File: src/rtl/memory_access_stage.sv
// memory_access_stage
// -------------------
// MEM stage of a 5-stage RV32I pipeline. It takes the EX/MEM effective address
// and the forwarded store data, and issues the access on a req/gnt/rvalid data
// memory port. Load data is formatted (byte/half/word, sign or zero extended)
// and registered for writeback. The pipeline is stalled while an access is
// outstanding. Misaligned or illegal accesses are flagged and never issued.
//
// Ports
//   clk, rst               clock, synchronous active-high reset
//   MEM_valid_i            instruction in MEM is valid (not a bubble)
//   MEM_MemRead_i          instruction is a load
//   MEM_MemWrite_i         instruction is a store
//   MEM_funct3_i           access size / signedness (instruction[14:12])
//   MEM_alu_result_i       effective byte address
//   MEM_rd_data2_i         store data (already forwarded)
//   MEM_stall_o            hold the front of the pipeline, bubble into MEM/WB
//   MEM_load_data_o        registered, formatted load result
//   MEM_access_fault_o     misaligned/illegal access (combinational)
//   dmem_req_o ... dmem_be_o   request side of the data-memory port
//   dmem_gnt_i             request accepted this cycle
//   dmem_rvalid_i          read data valid
//   dmem_rdata_i           read data word
//
// Handshake: a request is transferred on a cycle where dmem_req_o and
// dmem_gnt_i are both high. While dmem_req_o is high the address, write
// enable, byte enables and write data stay stable. Stores complete on the
// grant; loads complete on the first dmem_rvalid_i after the grant.
module memory_access_stage #(
    parameter int DATA_WIDTH = 32
) (
    input  logic                  clk,
    input  logic                  rst,
    input  logic                  MEM_valid_i,
    input  logic                  MEM_MemRead_i,
    input  logic                  MEM_MemWrite_i,
    input  logic [2:0]            MEM_funct3_i,
    input  logic [DATA_WIDTH-1:0] MEM_alu_result_i,
    input  logic [DATA_WIDTH-1:0] MEM_rd_data2_i,
    output logic                  MEM_stall_o,
    output logic [DATA_WIDTH-1:0] MEM_load_data_o,
    output logic                  MEM_access_fault_o,
    output logic                  dmem_req_o,
    output logic                  dmem_we_o,
    output logic [DATA_WIDTH-1:0] dmem_addr_o,
    output logic [DATA_WIDTH-1:0] dmem_wdata_o,
    output logic [3:0]            dmem_be_o,
    input  logic                  dmem_gnt_i,
    input  logic                  dmem_rvalid_i,
    input  logic [DATA_WIDTH-1:0] dmem_rdata_i
);

    typedef enum logic [1:0] {
        IDLE     = 2'd0,
        REQ      = 2'd1,
        WAIT_RSP = 2'd2,
        DONE     = 2'd3
    } state_t;

    state_t                  state_q, state_d;
    logic [DATA_WIDTH-1:0]   addr_q, addr_d;
    logic                    we_q, we_d;
    logic [3:0]              be_q, be_d;
    logic [DATA_WIDTH-1:0]   wdata_q, wdata_d;
    logic [2:0]              funct3_q, funct3_d;
    logic [1:0]              off_q, off_d;
    logic [DATA_WIDTH-1:0]   load_data_q, load_data_d;

    logic                    access;
    logic                    bad_kind;
    logic                    misaligned;
    logic                    fault;
    logic                    start;
    logic [3:0]              be_new;
    logic [DATA_WIDTH-1:0]   wdata_new;
    logic [DATA_WIDTH-1:0]   rdata_shifted;
    logic [DATA_WIDTH-1:0]   load_fmt;

    // Legal loads: funct3 000,001,010,100,101. Legal stores: 000,001,010.
    assign access     = MEM_valid_i & (MEM_MemRead_i | MEM_MemWrite_i);
    assign bad_kind   = (MEM_MemRead_i & MEM_MemWrite_i)
                      | (MEM_MemRead_i & ((MEM_funct3_i == 3'b011) | (MEM_funct3_i[2:1] == 2'b11)))
                      | (MEM_MemWrite_i & (MEM_funct3_i[2] | (MEM_funct3_i[1:0] == 2'b11)));
    assign misaligned = ((MEM_funct3_i[1:0] == 2'b01) & MEM_alu_result_i[0])
                      | ((MEM_funct3_i[1:0] == 2'b10) & (MEM_alu_result_i[1:0] != 2'b00));
    assign fault      = access & (bad_kind | misaligned);
    assign start      = access & ~fault;

    assign MEM_access_fault_o = fault;

    // Lane placement: narrow store data is replicated across all lanes so the
    // byte enables alone select where it lands.
    always_comb begin
        be_new    = 4'b1111;
        wdata_new = MEM_rd_data2_i;
        case (MEM_funct3_i[1:0])
            2'b00: begin
                be_new    = 4'b0001 << MEM_alu_result_i[1:0];
                wdata_new = {4{MEM_rd_data2_i[7:0]}};
            end
            2'b01: begin
                be_new    = 4'b0011 << MEM_alu_result_i[1:0];
                wdata_new = {2{MEM_rd_data2_i[15:0]}};
            end
            default: begin
                be_new    = 4'b1111;
                wdata_new = MEM_rd_data2_i;
            end
        endcase
    end

    // Shift the addressed lane down to bit 0, then extend. Word accesses are
    // aligned, so the shift is zero for them.
    always_comb begin
        rdata_shifted = dmem_rdata_i >> {off_q, 3'b000};
        case (funct3_q)
            3'b000:  load_fmt = {{24{rdata_shifted[7]}}, rdata_shifted[7:0]};
            3'b100:  load_fmt = {24'h000000, rdata_shifted[7:0]};
            3'b001:  load_fmt = {{16{rdata_shifted[15]}}, rdata_shifted[15:0]};
            3'b101:  load_fmt = {16'h0000, rdata_shifted[15:0]};
            default: load_fmt = rdata_shifted;
        endcase
    end

    always_comb begin
        state_d     = state_q;
        addr_d      = addr_q;
        we_d        = we_q;
        be_d        = be_q;
        wdata_d     = wdata_q;
        funct3_d    = funct3_q;
        off_d       = off_q;
        load_data_d = load_data_q;
        case (state_q)
            IDLE: begin
                if (start) begin
                    addr_d   = {MEM_alu_result_i[DATA_WIDTH-1:2], 2'b00};
                    we_d     = MEM_MemWrite_i;
                    be_d     = be_new;
                    wdata_d  = wdata_new;
                    funct3_d = MEM_funct3_i;
                    off_d    = MEM_alu_result_i[1:0];
                    state_d  = REQ;
                end
            end
            REQ: begin
                if (dmem_gnt_i) begin
                    state_d = we_q ? DONE : WAIT_RSP;
                end
            end
            WAIT_RSP: begin
                if (dmem_rvalid_i) begin
                    load_data_d = load_fmt;
                    state_d     = DONE;
                end
            end
            // The completed instruction is still on the inputs here; going
            // straight to IDLE without looking at them prevents a re-issue.
            DONE: state_d = IDLE;
            default: state_d = IDLE;
        endcase
    end

    always_ff @(posedge clk) begin
        if (rst) begin
            state_q     <= IDLE;
            addr_q      <= '0;
            we_q        <= 1'b0;
            be_q        <= 4'b0000;
            wdata_q     <= '0;
            funct3_q    <= 3'b000;
            off_q       <= 2'b00;
            load_data_q <= '0;
        end else begin
            state_q     <= state_d;
            addr_q      <= addr_d;
            we_q        <= we_d;
            be_q        <= be_d;
            wdata_q     <= wdata_d;
            funct3_q    <= funct3_d;
            off_q       <= off_d;
            load_data_q <= load_data_d;
        end
    end

    // The stall must rise in the very cycle the access is seen, before the
    // FSM has left IDLE, hence the dependency on start.
    always_comb begin
        MEM_stall_o = 1'b0;
        case (state_q)
            IDLE:     MEM_stall_o = start;
            REQ:      MEM_stall_o = 1'b1;
            WAIT_RSP: MEM_stall_o = 1'b1;
            default:  MEM_stall_o = 1'b0;
        endcase
        if (rst) begin
            MEM_stall_o = 1'b0;
        end
    end

    assign dmem_req_o      = (state_q == REQ) & ~rst;
    assign dmem_we_o       = we_q;
    assign dmem_addr_o     = addr_q;
    assign dmem_be_o       = be_q;
    assign dmem_wdata_o    = wdata_q;
    assign MEM_load_data_o = load_data_q;

endmodule

File: config.mk
export PLATFORM = asap7
export DESIGN_NAME = memory_access_stage
export DESIGN_NICKNAME = d
export VERILOG_FILES = /design/src/rtl/memory_access_stage.sv
export SDC_FILE = /design/constraint.sdc
export NUM_CORES = 1
export LEC_CHECK = 0
export BUFFER_PORTS_ARGS = -buffer_cell BUFx2_ASAP7_75t_R
export CAP_MARGIN = 25
export CORE_MARGIN = 1
export CORE_UTILIZATION = 55
export CORNER = TC
export CTS_CLUSTER_DIAMETER = 5
export DETAILED_ROUTE_END_ITERATION = 10
export PLACE_DENSITY = 0.85
export SETUP_SLACK_MARGIN = 2.0
export SYNTH_ARGS = -nofsm -noshare
export SYNTH_HDL_FRONTEND = slang
export SYNTH_SLANG_ARGS = --single-unit
File: constraint.sdc
# times in ps, capacitances in fF
create_clock -name clk -period 680 [get_ports clk]
set_input_delay 136 -clock clk [delete_from_list [all_inputs] [get_ports clk]]
set_output_delay 136 -clock clk [all_outputs]
set_load 10 [all_outputs]
==> metrics.md, run 1 <==
| Metric | Value |
|---|---|
| Final period utilization | `0.754` |
| Chip Width | `14.3 um` |
| Synthesized area | `83.5 um2` |
| Required @ worst endpoint | `544 ps` |
| Total wirelength of the detailed-routed design | `1940 um` |
| Post-synthesis async set-or-reset flop share | `0` |
| Slew at the pin closest to its max-slew limit | `211 ps` |
| Hold-fix buffer count after cts | `0` |
| Kind of critical path | `in -> out` |
| Number of global-route vias before repair | `6464` |
| TritonCTS clock tree | `built` |
| Die area | `205 um2` |
| Max-capacitance violation count | `0` |
| Share of the yosys chip area belonging to registers | `0.370` |
| Largest fanout of any net on the critical path | `25` |
| Run status | `finished clean` |
| Mean number of vias per cell | `7.30` |
| Pwr/cell area | `5560 nW/um2` |
| Pin count of the biggest net entering global routing | `74` |
| Static Leakage | `0.0868 uW` |
| Share of final-layout standard cells stronger than drive strength 1 | `0.420` |
| Dominant register cell in the synthesized netlist | `DFFHQNx1_ASAP7_75t_R` |
| Type of element launching the critical path | `input port` |
| Total negative slack | `0 ps` |
| Final Critical Period | `512 ps` |
| Minimum setup slack in the final design | `168 ps` |
| Clock skew after layout | `4.43 ps` |
| Placed wire-length estimate after detailed placement | `1440 um` |
| RSZ-0062 raised after global routing | `no` |
| Filler cells | `744` |
| Via total after detailed routing | `6698` |
| Type of the tightest min-delay check | `reg -> reg` |
| Insertion delay to the later sink of the worst-skew pair | `67 ps` |
| H-tree depth reported by CTS | `3` |
| Number of max-slew violations in the final report | `0` |
| Clk pin slew, worst setup/hold paths | `31 ps` |
| Site row count | `45` |
| Largest buffer count on any clock path | `2` |
| Top-level I/O count | `210` |
| Average size of a mapped cell | `0.126 um2` |
| Chip height | `14.3 um` |
| Cells after Synth | `660` |
| First-pass GRT wire length | `3090 um` |
| ANT cells | `0` |
| Overall track demand over capacity in global routing | `0.114` |
| Seq cells post-synth | `106` |
| Maximum vdd drop | `1720 uV` |
| Worst slew margin relative to its limit | `0.341` |
| Wire length per cell after detailed routing | `2.12 um` |
| CTS root buffer | `BUFx4_ASAP7_75t_R` |
| Number of distinct library cells after synthesis | `34` |
| GRT Residual Overflow | `0` |
| Length of the first detailed-routing pass in iterations | `4` |
| ANT nets after route | `0` |
| Max Clock Freq | `1950 MHz` |
| Hold violation total from the final report | `0` |
| Number of port buffers | `207` |
| Yosys Warn Count | `1` |
| DRC violation count after routing | `0` |
| Net count of the finished layout | `929` |
| Area of the core | `149 um2` |
| Starting utilization of the core area | `0.561` |
| Worst path arrival time | `376 ps` |
| Post-synthesis to final-layout area growth | `17.8%` |
| Post_cts resized | `0` |
| Routability congestion estimate | `0.562` |
| First-iteration detailed-routing DRC count | `211` |
| Post-CTS setup repair buffer count | `0` |
| Kind of end point of the critical path | `output port` |
| Most used cells in the layout excluding fill and tap cells | `BUFx2_ASAP7_75t_R (207), INVx1_ASAP7_75t_R (118), DFFHQNx1_ASAP7_75t_R (106)` |
| Clock buffers created by TritonCTS | `9` |
| Worst-case setup slack after placement | `170 ps` |
| Commonest non-fill, non-tap cell in the layout | `BUFx2_ASAP7_75t_R` |
| CTS sink cnt | `106` |
| Final Setup Violations | `0` |
## routing by layer
layer / up-vias / track usage / wire length (um)
M1: 2586 / - / -
M6: 0 / 0 / 0
M7: - / 0 / 0
M2: 3474 / 0.251 / 696
M3: 517 / 0.214 / 896
M5: 0 / 0.0484 / 108
M4: 121 / 0.0432 / 240
## synthesized netlist by cell type, types with 8 or more instances
library cell	instances	area share
DFFHQNx1_ASAP7_75t_R	106	0.37
OAI21x1_ASAP7_75t_R	9	0.013
AND2x2_ASAP7_75t_R	23	0.024
AOI221x1_ASAP7_75t_R	25	0.061
AND4x1_ASAP7_75t_R	21	0.026
OA211x2_ASAP7_75t_R	60	0.084
NOR2x1_ASAP7_75t_R	19	0.020
NAND2x1_ASAP7_75t_R	54	0.057
AOI21x1_ASAP7_75t_R	20	0.028
BUFx6f_ASAP7_75t_R	10	0.017
INVx1_ASAP7_75t_R	119	0.062
AO222x2_ASAP7_75t_R	8	0.017
BUFx2_ASAP7_75t_R	45	0.039
AO21x1_ASAP7_75t_R	64	0.067
AO21x2_ASAP7_75t_R	9	0.011
AOI211x1_ASAP7_75t_R	20	0.042
## final cells by class
class	instances	area (um2)	area share
Tap cell	90	2.62	0.0267
Clock buffer	13	1.79	0.0182
Sequential cell	106	30.9	0.314
Multi-Input combinational cell	371	41.9	0.426
Clock inverter	2	0.175	0.00178
Inverter	120	5.28	0.0537
Timing Repair Buffer	213	15.6	0.159
Tie cell	2	0.0875	0.000889
## per-stage QoR
stage           util  power (uW)  instance area, um2  cells  hold slack [ps]
3_5_place_dp   0.647         442                96.4    902             58.3
6_report       0.660         547                98.4    917             57.8
3_3_place_gp   0.647         439                96.4    902             58.4
2_1_floorplan      -         409                83.5    661             56.5
4_1_cts        0.660         548                98.4    917             58.6
5_1_grt        0.660         561                98.4    917             60.3
## path summary, 6_finish.rpt
check	startpoint	endpoint	slack [ps]	depth (start not counted)
setup reg to reg	off_q[1]	MEM_load_data_o[25]	282	5
setup / recovery	MEM_funct3_i[1]	MEM_stall_o	168	7
hold / removal	dmem_wdata_o[14]	dmem_wdata_o[14]	58	1
hold reg to reg	dmem_wdata_o[14]	dmem_wdata_o[14]	58	1
## logic make-up (layout without fill, tap and decap cells)
family                 after synthesis  count (layout)  synth area share
other                                1               2          0.000524
AO/OA/AOI/OAI                      229             229             0.342
AND/OR/NAND/NOR                    140             140             0.155
XOR/XNOR                             2               2           0.00402
buffers and inverters              182             348             0.127
flip-flops                         106             106             0.370
## state kept, by name (all words and copies together) (netlist names)
register	count
dmem_addr_o	30
MEM_load_data_o	32
off_q	2
dmem_wdata_o	32
state_q	2
dmem_we_o	1
dmem_be_o	4
funct3_q	3
## report_power, final
part | internal [uW] | switching [uW]
registers | 213 | 11.1
clock network | 51.6 | 60.8
logic | 69.4 | 141
total | 334 | 213
## critical path, stage by stage
cell and delay (ps):
BUFx2_ASAP7_75t_R 50, XOR2x1_ASAP7_75t_R 42, AO32x1_ASAP7_75t_R 40, AOI211x1_ASAP7_75t_R 29
NAND2x2_ASAP7_75t_R 16, AOI21x1_ASAP7_75t_R 13, BUFx2_ASAP7_75t_R 46
Note: power is estimated with default switching activity, not from simulation.
==> inputs of run 2 (changes only) <==
- CORE_UTILIZATION: 55 -> 48
- PLACE_DENSITY: 0.85 -> 0.79
- clock period: 680 -> 444 ps (I/O delays scaled with it)
==> run 2 against run 1 <==
  * Critical endpoint unchanged
  * Final area rose by 1.2%
  * Wire length rose by 2.5%
  * Flip-flop and latch count did not move
  * Combinational power rose by 54%
  * Via count fell by 0.63%
  * Core utilization fell by 7.5 points
  * Clock power rose by 66%
  * Final cell count rose by 1.4%
  * First-iteration DRC count fell by 31%
  * Non-clock buffer count rose by 6
==> metrics.md, run 2 (synthesized netlist as in run 1, its figures left out) <==
| Metric | Value |
|---|---|
| Most frequent CP cell | `BUFx2_ASAP7_75t_R (unchanged)` |
| Ordered cell list for the critical path | `BUFx2 -> OR3x1 -> AO32x1 -> AOI211x1 -> NAND2x2 -> AOI21x1 -> BUFx2 (was BUFx2 -> XOR2x1 -> AO32x1 -> AOI211x1 -> NAND2x2 -> AOI21x1 -> BUFx2)` |
| TritonCTS clock tree | `built (unchanged)` |
| Reg2reg start | `off_q[1] (unchanged)` |
| Filler cells | `932 (was 744)` |
| Length of the first detailed-routing pass in iterations | `3 (was 4)` |
| Worst path arrival time | `281 ps (was 376 ps)` |
| Chip height | `15.2 um (was 14.3 um)` |
| Number of max-slew violations in the final report | `0 (unchanged)` |
| M2 global-route usage | `0.240 (was 0.251)` |
| CTS sink cnt | `106 (unchanged)` |
| Starting utilization of the core area | `0.491 (was 0.561)` |
| Number of global-route vias before repair | `6131 (was 6464)` |
| First-iteration detailed-routing DRC count | `145 (was 211)` |
| Pwr/cell area | `8560 nW/um2 (was 5560 nW/um2)` |
| First-pass GRT wire length | `3070 um (was 3090 um)` |
| Post-synthesis to final-layout area growth | `19.3% (was 17.8%)` |
| Global routing M3 resource utilization | `0.181 (was 0.214)` |
| Worst slew margin relative to its limit | `0.393 (was 0.341)` |
| Clock skew after layout | `5.08 ps (was 4.43 ps)` |
| Kind of critical path | `in -> out (unchanged)` |
| Site row count | `48 (was 45)` |
| Share of final-layout standard cells stronger than drive strength 1 | `0.424 (was 0.420)` |
| Maximum cell stage delay along the critical path | `39 ps (was 50 ps)` |
| Startpoint of the lowest-slack hold path | `MEM_alu_result_i[31] (was dmem_wdata_o[14])` |
| Kind of end point of the critical path | `output port (unchanged)` |
| Insertion delay to the later sink of the worst-skew pair | `66 ps (was 67 ps)` |
| Post-placement cell count | `914 (was 902)` |
| Slowest stage cell on the critical path | `BUFx2_ASAP7_75t_R (unchanged)` |
| Hold violation total from the final report | `0 (unchanged)` |
| Post_cts resized | `0 (unchanged)` |
| Run status | `finished clean (unchanged)` |
| Post-CTS setup repair buffer count | `0 (unchanged)` |
| Via total after detailed routing | `6656 (was 6698)` |
| Required @ worst endpoint | `355 ps (was 544 ps)` |
| Start point of the critical path | `MEM_funct3_i[0] (was MEM_funct3_i[1])` |
| Wire length per cell after detailed routing | `2.14 um (was 2.12 um)` |
| Most used cells in the layout excluding fill and tap cells | `BUFx2_ASAP7_75t_R (211), INVx1_ASAP7_75t_R (118), DFFHQNx1_ASAP7_75t_R (106) (was BUFx2_ASAP7_75t_R (207), INVx1_ASAP7_75t_R (118), DFFHQNx1_ASAP7_75t_R (106))` |
| Global-route layer with the greatest usage | `M2 (unchanged)` |
| Total wirelength of the detailed-routed design | `1990 um (was 1940 um)` |
| Finished Layout Cells | `930 (was 917)` |
| Slew at the pin closest to its max-slew limit | `194 ps (was 211 ps)` |
| GRT Residual Overflow | `0 (unchanged)` |
| Clk pin slew, worst setup/hold paths | `32 ps (was 31 ps)` |
| Total negative slack | `0 ps (unchanged)` |
| Largest buffer count on any clock path | `2 (unchanged)` |
| Cell area after placement | `97.2 um2 (was 96.4 um2)` |
| ANT cells | `0 (unchanged)` |
| Routability congestion estimate | `0.603 (was 0.562)` |
| Maximum vdd drop | `2920 uV (was 1720 uV)` |
| Hold-fix buffer count after cts | `0 (unchanged)` |
| Net count of the finished layout | `935 (was 929)` |
| Final Critical Period | `369 ps` |
| ANT nets after route | `0 (unchanged)` |
| Commonest non-fill, non-tap cell in the layout | `BUFx2_ASAP7_75t_R (unchanged)` |
| CTS root buffer | `BUFx4_ASAP7_75t_R (unchanged)` |
| Largest fanout of any net on the critical path | `9 (was 25)` |
| RSZ-0062 raised after global routing | `no (unchanged)` |
| DRC violation count after routing | `0 (unchanged)` |
| Top-level I/O count | `210 (unchanged)` |
| Max Clock Freq | `2710 MHz` |
| Type of the tightest min-delay check | `in -> reg (was reg -> reg)` |
| Placed wire-length estimate after detailed placement | `1470 um (was 1440 um)` |
| Final Setup Violations | `0 (unchanged)` |
| Overall track demand over capacity in global routing | `0.103 (was 0.114)` |
| Post-Layout Inst Area | `99.6 um2 (was 98.4 um2)` |
| Max-capacitance violation count | `0 (unchanged)` |
| Number of port buffers | `207 (unchanged)` |
| M4 capacity usage during global routing | `0.0592 (was 0.0432)` |
| Type of element launching the critical path | `input port (unchanged)` |
| Mean number of vias per cell | `7.16 (was 7.30)` |
| Area of the core | `170 um2 (was 149 um2)` |
| Die area | `231 um2 (was 205 um2)` |
| Chip Width | `15.2 um (was 14.3 um)` |
| Pin count of the biggest net entering global routing | `74 (unchanged)` |
| Clock buffers created by TritonCTS | `9 (unchanged)` |
| Final period utilization | `0.832` |
| H-tree depth reported by CTS | `3 (unchanged)` |
| Static Leakage | `0.0881 uW (was 0.0868 uW)` |
[run 2: layer usage]
| layer | wire length, um | up-vias |
|---|---|---|
| M2 | 753 | 3471 |
| M3 | 857 | 482 |
| M4 | 299 | 103 |
| M6 | 0 | 0 |
| M1 | - | 2600 |
| M7 | 0 | - |
| M5 | 81 | 0 |
[run 2: where the power goes]
part | switching, uW | total (uW) | leakage [uW] | internal, uW
Clock | 94.0 | 186 | 0.00292 | 91.9
Combinational | 217 | 324 | 0.0618 | 107
Sequential | 16.2 | 342 | 0.0234 | 326
Total | 327 | 852 | 0.0881 | 525
[run 2: worst paths after layout]
kind / endpoint / slack, ps / cells past startpoint
min reg2reg: dmem_wdata_o[8] / 58 / 1
max: MEM_stall_o / 75 / 7
min: dmem_addr_o[31] / 49 / 2
max reg2reg: MEM_load_data_o[27] / 129 / 5
[run 2: critical path: cells and delay by family]
kind,cells,cell delay (ps)
and+or+nand+nor,2,46
AOI/OAI and AO/OA,3,75
buffers and inverters,2,66
[run 2: layout make-up]
| class | count | area (um2) | area share |
|---|---|---|---|
| Inverter | 120 | 5.28 | 0.0530 |
| Clock inverter | 1 | 0.321 | 0.00322 |
| Tap cell | 96 | 2.80 | 0.0281 |
| Sequential cell | 106 | 30.9 | 0.310 |
| Timing Repair Buffer | 219 | 16.2 | 0.163 |
| Multi-Input combinational cell | 371 | 41.9 | 0.421 |
| Tie cell | 2 | 0.0875 | 0.000879 |
| Clock buffer | 15 | 2.08 | 0.0209 |
[run 2: stage by stage]
stage | power, uW | hold slack [ps] | setup slack [ps] | utilization
global route | 874 | 42.4 | 65.8 | 0.585
CTS | 854 | 46.5 | 74.2 | 0.585
finish | 852 | 48.8 | 74.5 | 0.585
detailed placement | 678 | 57.9 | 46.4 | 0.571
floorplan | 626 | 56.5 | 47.4 | -
global placement | 677 | 58.4 | 50.4 | 0.571
==> inputs of run 3 (changes only) <==
- CORE_UTILIZATION: 48 -> 53
- PLACE_DENSITY: 0.79 -> 0.83
- clock period: 444 -> 380 ps (I/O delays scaled with it)
==> run 3 against run 2 <==
  * Global-route usage rose by 0.92 points
  * Total power is 14% higher
  * Non-clock buffer count unchanged
==> metrics.md, run 3 (synthesized netlist as in run 1, its figures left out) <==
| Metric | Value |
|---|---|
| Clk pin slew, worst setup/hold paths | `30 ps (was 32 ps)` |
| Max Clock Freq | `2840 MHz` |
| Placed wire-length estimate after detailed placement | `1440 um (was 1470 um)` |
| First-pass GRT wire length | `3090 um (was 3070 um)` |
| Length of the first detailed-routing pass in iterations | `4 (was 3)` |
| Slowest stage cell on the critical path | `BUFx2_ASAP7_75t_R (unchanged)` |
| Worst slew margin relative to its limit | `0.381 (was 0.393)` |
| Post-CTS setup repair buffer count | `0 (unchanged)` |
| Multi-input logic area | `41.9 um2 (about the same)` |
| Run status | `finished clean (unchanged)` |
| Via total after detailed routing | `6625 (was 6656)` |
| Most frequent CP cell | `BUFx2_ASAP7_75t_R (unchanged)` |
| GRT Residual Overflow | `0 (unchanged)` |
| Number of global-route vias before repair | `6412 (was 6131)` |
| Final design utilization | `0.639 (was 0.585)` |
| Kind of critical path | `in -> out (unchanged)` |
| Static Leakage | `0.0880 uW (was 0.0881 uW)` |
| Maximum cell stage delay along the critical path | `39 ps (about the same)` |
| Maximum vdd drop | `2700 uV (was 2920 uV)` |
| Sw Ratio | `0.391 (was 0.384)` |
| Clk pwr share | `0.194 (was 0.218)` |
| Number of max-slew violations in the final report | `0 (unchanged)` |
| Post-synthesis to final-layout area growth | `18.6% (was 19.3%)` |
| Largest fanout of any net on the critical path | `9 (unchanged)` |
| Clock skew after layout | `4.97 ps (was 5.08 ps)` |
| Commonest non-fill, non-tap cell in the layout | `BUFx2_ASAP7_75t_R (unchanged)` |
| First-iteration detailed-routing DRC count | `222 (was 145)` |
| Hold-fix buffer count after cts | `0 (unchanged)` |
| Final Setup Violations | `0 (unchanged)` |
| Die area | `212 um2 (was 231 um2)` |
| Internal | `591 uW (was 525 uW)` |
| Switching power | `379 uW (was 327 uW)` |
| Slew at the pin closest to its max-slew limit | `198 ps (was 194 ps)` |
| ANT cells | `0 (unchanged)` |
| Site row count | `46 (was 48)` |
| CTS sink cnt | `106 (unchanged)` |
| Overall track demand over capacity in global routing | `0.112 (was 0.103)` |
| DRC violation count after routing | `0 (unchanged)` |
| Sequential cell area | `30.9 um2 (unchanged)` |
| Total negative slack | `0 ps (unchanged)` |
| Chip Width | `14.6 um (was 15.2 um)` |
| Largest buffer count on any clock path | `2 (unchanged)` |
| Net count of the finished layout | `935 (unchanged)` |
| Most used cells in the layout excluding fill and tap cells | `BUFx2_ASAP7_75t_R (210), INVx1_ASAP7_75t_R (118), DFFHQNx1_ASAP7_75t_R (106) (was BUFx2_ASAP7_75t_R (211), INVx1_ASAP7_75t_R (118), DFFHQNx1_ASAP7_75t_R (106))` |
| Final period utilization | `0.926` |
| Area of the core | `155 um2 (was 170 um2)` |
| Kind of end point of the critical path | `output port (unchanged)` |
| Ordered cell list for the critical path | `BUFx2 -> OR3x1 -> AO32x1 -> AOI211x1 -> NAND2x2 -> AOI21x1 -> BUFx2 (unchanged)` |
| H-tree depth reported by CTS | `3 (unchanged)` |
| Pin count of the biggest net entering global routing | `74 (unchanged)` |
| TritonCTS clock tree | `built (unchanged)` |
| Minimum setup slack in the final design | `28.1 ps (was 74.5 ps)` |
| Clock buffers created by TritonCTS | `9 (unchanged)` |
| Hold violation total from the final report | `0 (unchanged)` |
| Total wirelength of the detailed-routed design | `1950 um (was 1990 um)` |
| Share of final-layout standard cells stronger than drive strength 1 | `0.424 (about the same)` |
| Chip height | `14.6 um (was 15.2 um)` |
| Worst-case setup slack after placement | `26.8 ps (was 46.4 ps)` |
| Insertion delay to the later sink of the worst-skew pair | `67 ps (was 66 ps)` |
| Max-capacitance violation count | `0 (unchanged)` |
| RSZ-0062 raised after global routing | `no (unchanged)` |
| Required @ worst endpoint | `304 ps (was 355 ps)` |
| Worst path arrival time | `276 ps (was 281 ps)` |
| Sequential fraction of design power | `0.412 (was 0.402)` |
| Post_cts resized | `0 (unchanged)` |
| Type of the tightest min-delay check | `in -> reg (unchanged)` |
| Starting utilization of the core area | `0.539 (was 0.491)` |
| Type of element launching the critical path | `input port (unchanged)` |
| Filler cells | `787 (was 932)` |
| Number of port buffers | `207 (unchanged)` |
| Combinational group share of total power | `0.394 (was 0.380)` |
| Final Critical Period | `352 ps` |
| Pwr/cell area | `9790 nW/um2 (was 8560 nW/um2)` |
| ANT nets after route | `0 (unchanged)` |
| Routability congestion estimate | `0.578 (was 0.603)` |
| Top-level I/O count | `210 (unchanged)` |
| Mean number of vias per cell | `7.16 (about the same)` |
| Wire length per cell after detailed routing | `2.11 um (was 2.14 um)` |
| CTS root buffer | `BUFx4_ASAP7_75t_R (unchanged)` |
[run 3: changes by cell type in the layout (fill, tap and decap cells not counted)]
cell	delta
CKINVDCx5p33_ASAP7_75t_R	-1
BUFx3_ASAP7_75t_R	-3
AND2x2_ASAP7_75t_R	-1
INVx3_ASAP7_75t_R	+1
BUFx24_ASAP7_75t_R	-1
AND2x4_ASAP7_75t_R	+1
BUFx4f_ASAP7_75t_R	+1
BUFx2_ASAP7_75t_R	-1
BUFx6f_ASAP7_75t_R	+3
[run 3: final cells by class]
type | count | share of cell area
well taps | 92 | 0.0271
inverters | 120 | 0.0533
repair buffers | 219 | 0.165
flip-flops and latches | 106 | 0.312
clock buffers | 14 | 0.0171
multi-input cells | 371 | 0.424
clock inverters | 1 | 0.000736
tie cells | 2 | 0.000883
[run 3: worst paths after layout]
| kind | start | end | slack, ps | cells after the start |
|---|---|---|---|---|
| hold / removal | MEM_alu_result_i[28] | dmem_addr_o[28] | 37 | 2 |
| setup reg to reg | funct3_q[0] | MEM_load_data_o[28] | 76 | 4 |
| hold reg to reg | dmem_wdata_o[15] | dmem_wdata_o[15] | 59 | 1 |
| setup / recovery | MEM_funct3_i[0] | MEM_stall_o | 28 | 7 |
[run 3: routing by layer]
layer  wire length, um  global-route usage  up-vias
M1                   -                   -     2598
M2                 698               0.250     3422
M3                 872               0.205      480
M4                 261              0.0477      125
M5                 118              0.0503        0
M6                   0                   0        0
M7                   0                   0        -
[run 3: per-stage QoR]
stage	hold WS, ps	cells	total power [uW]	instance area, um2
floorplan	56.5	661	732	83.5
global placement	58.5	910	790	97.2
detailed placement	58.2	910	794	97.2
CTS	34.3	925	971	99.0
global route	30.9	925	998	99.0
finish	36.6	925	970	99.0
[run 3: critical path, delay by kind of cell]
kind / cells / cell delay [ps]
simple gates: 2 / 49
compound gates: 3 / 82
buf+inv: 2 / 65
[run 3: power by group through the flow]
stage / registers [uW] / clock network (uW) / logic (uW)
after CTS: 399 / 191 / 381
after global placement: 414 / 0 / 376
final: 400 / 189 / 382
after detailed placement: 414 / 0 / 379
after global routing: 401 / 200 / 396
after floorplan: 411 / 0 / 320
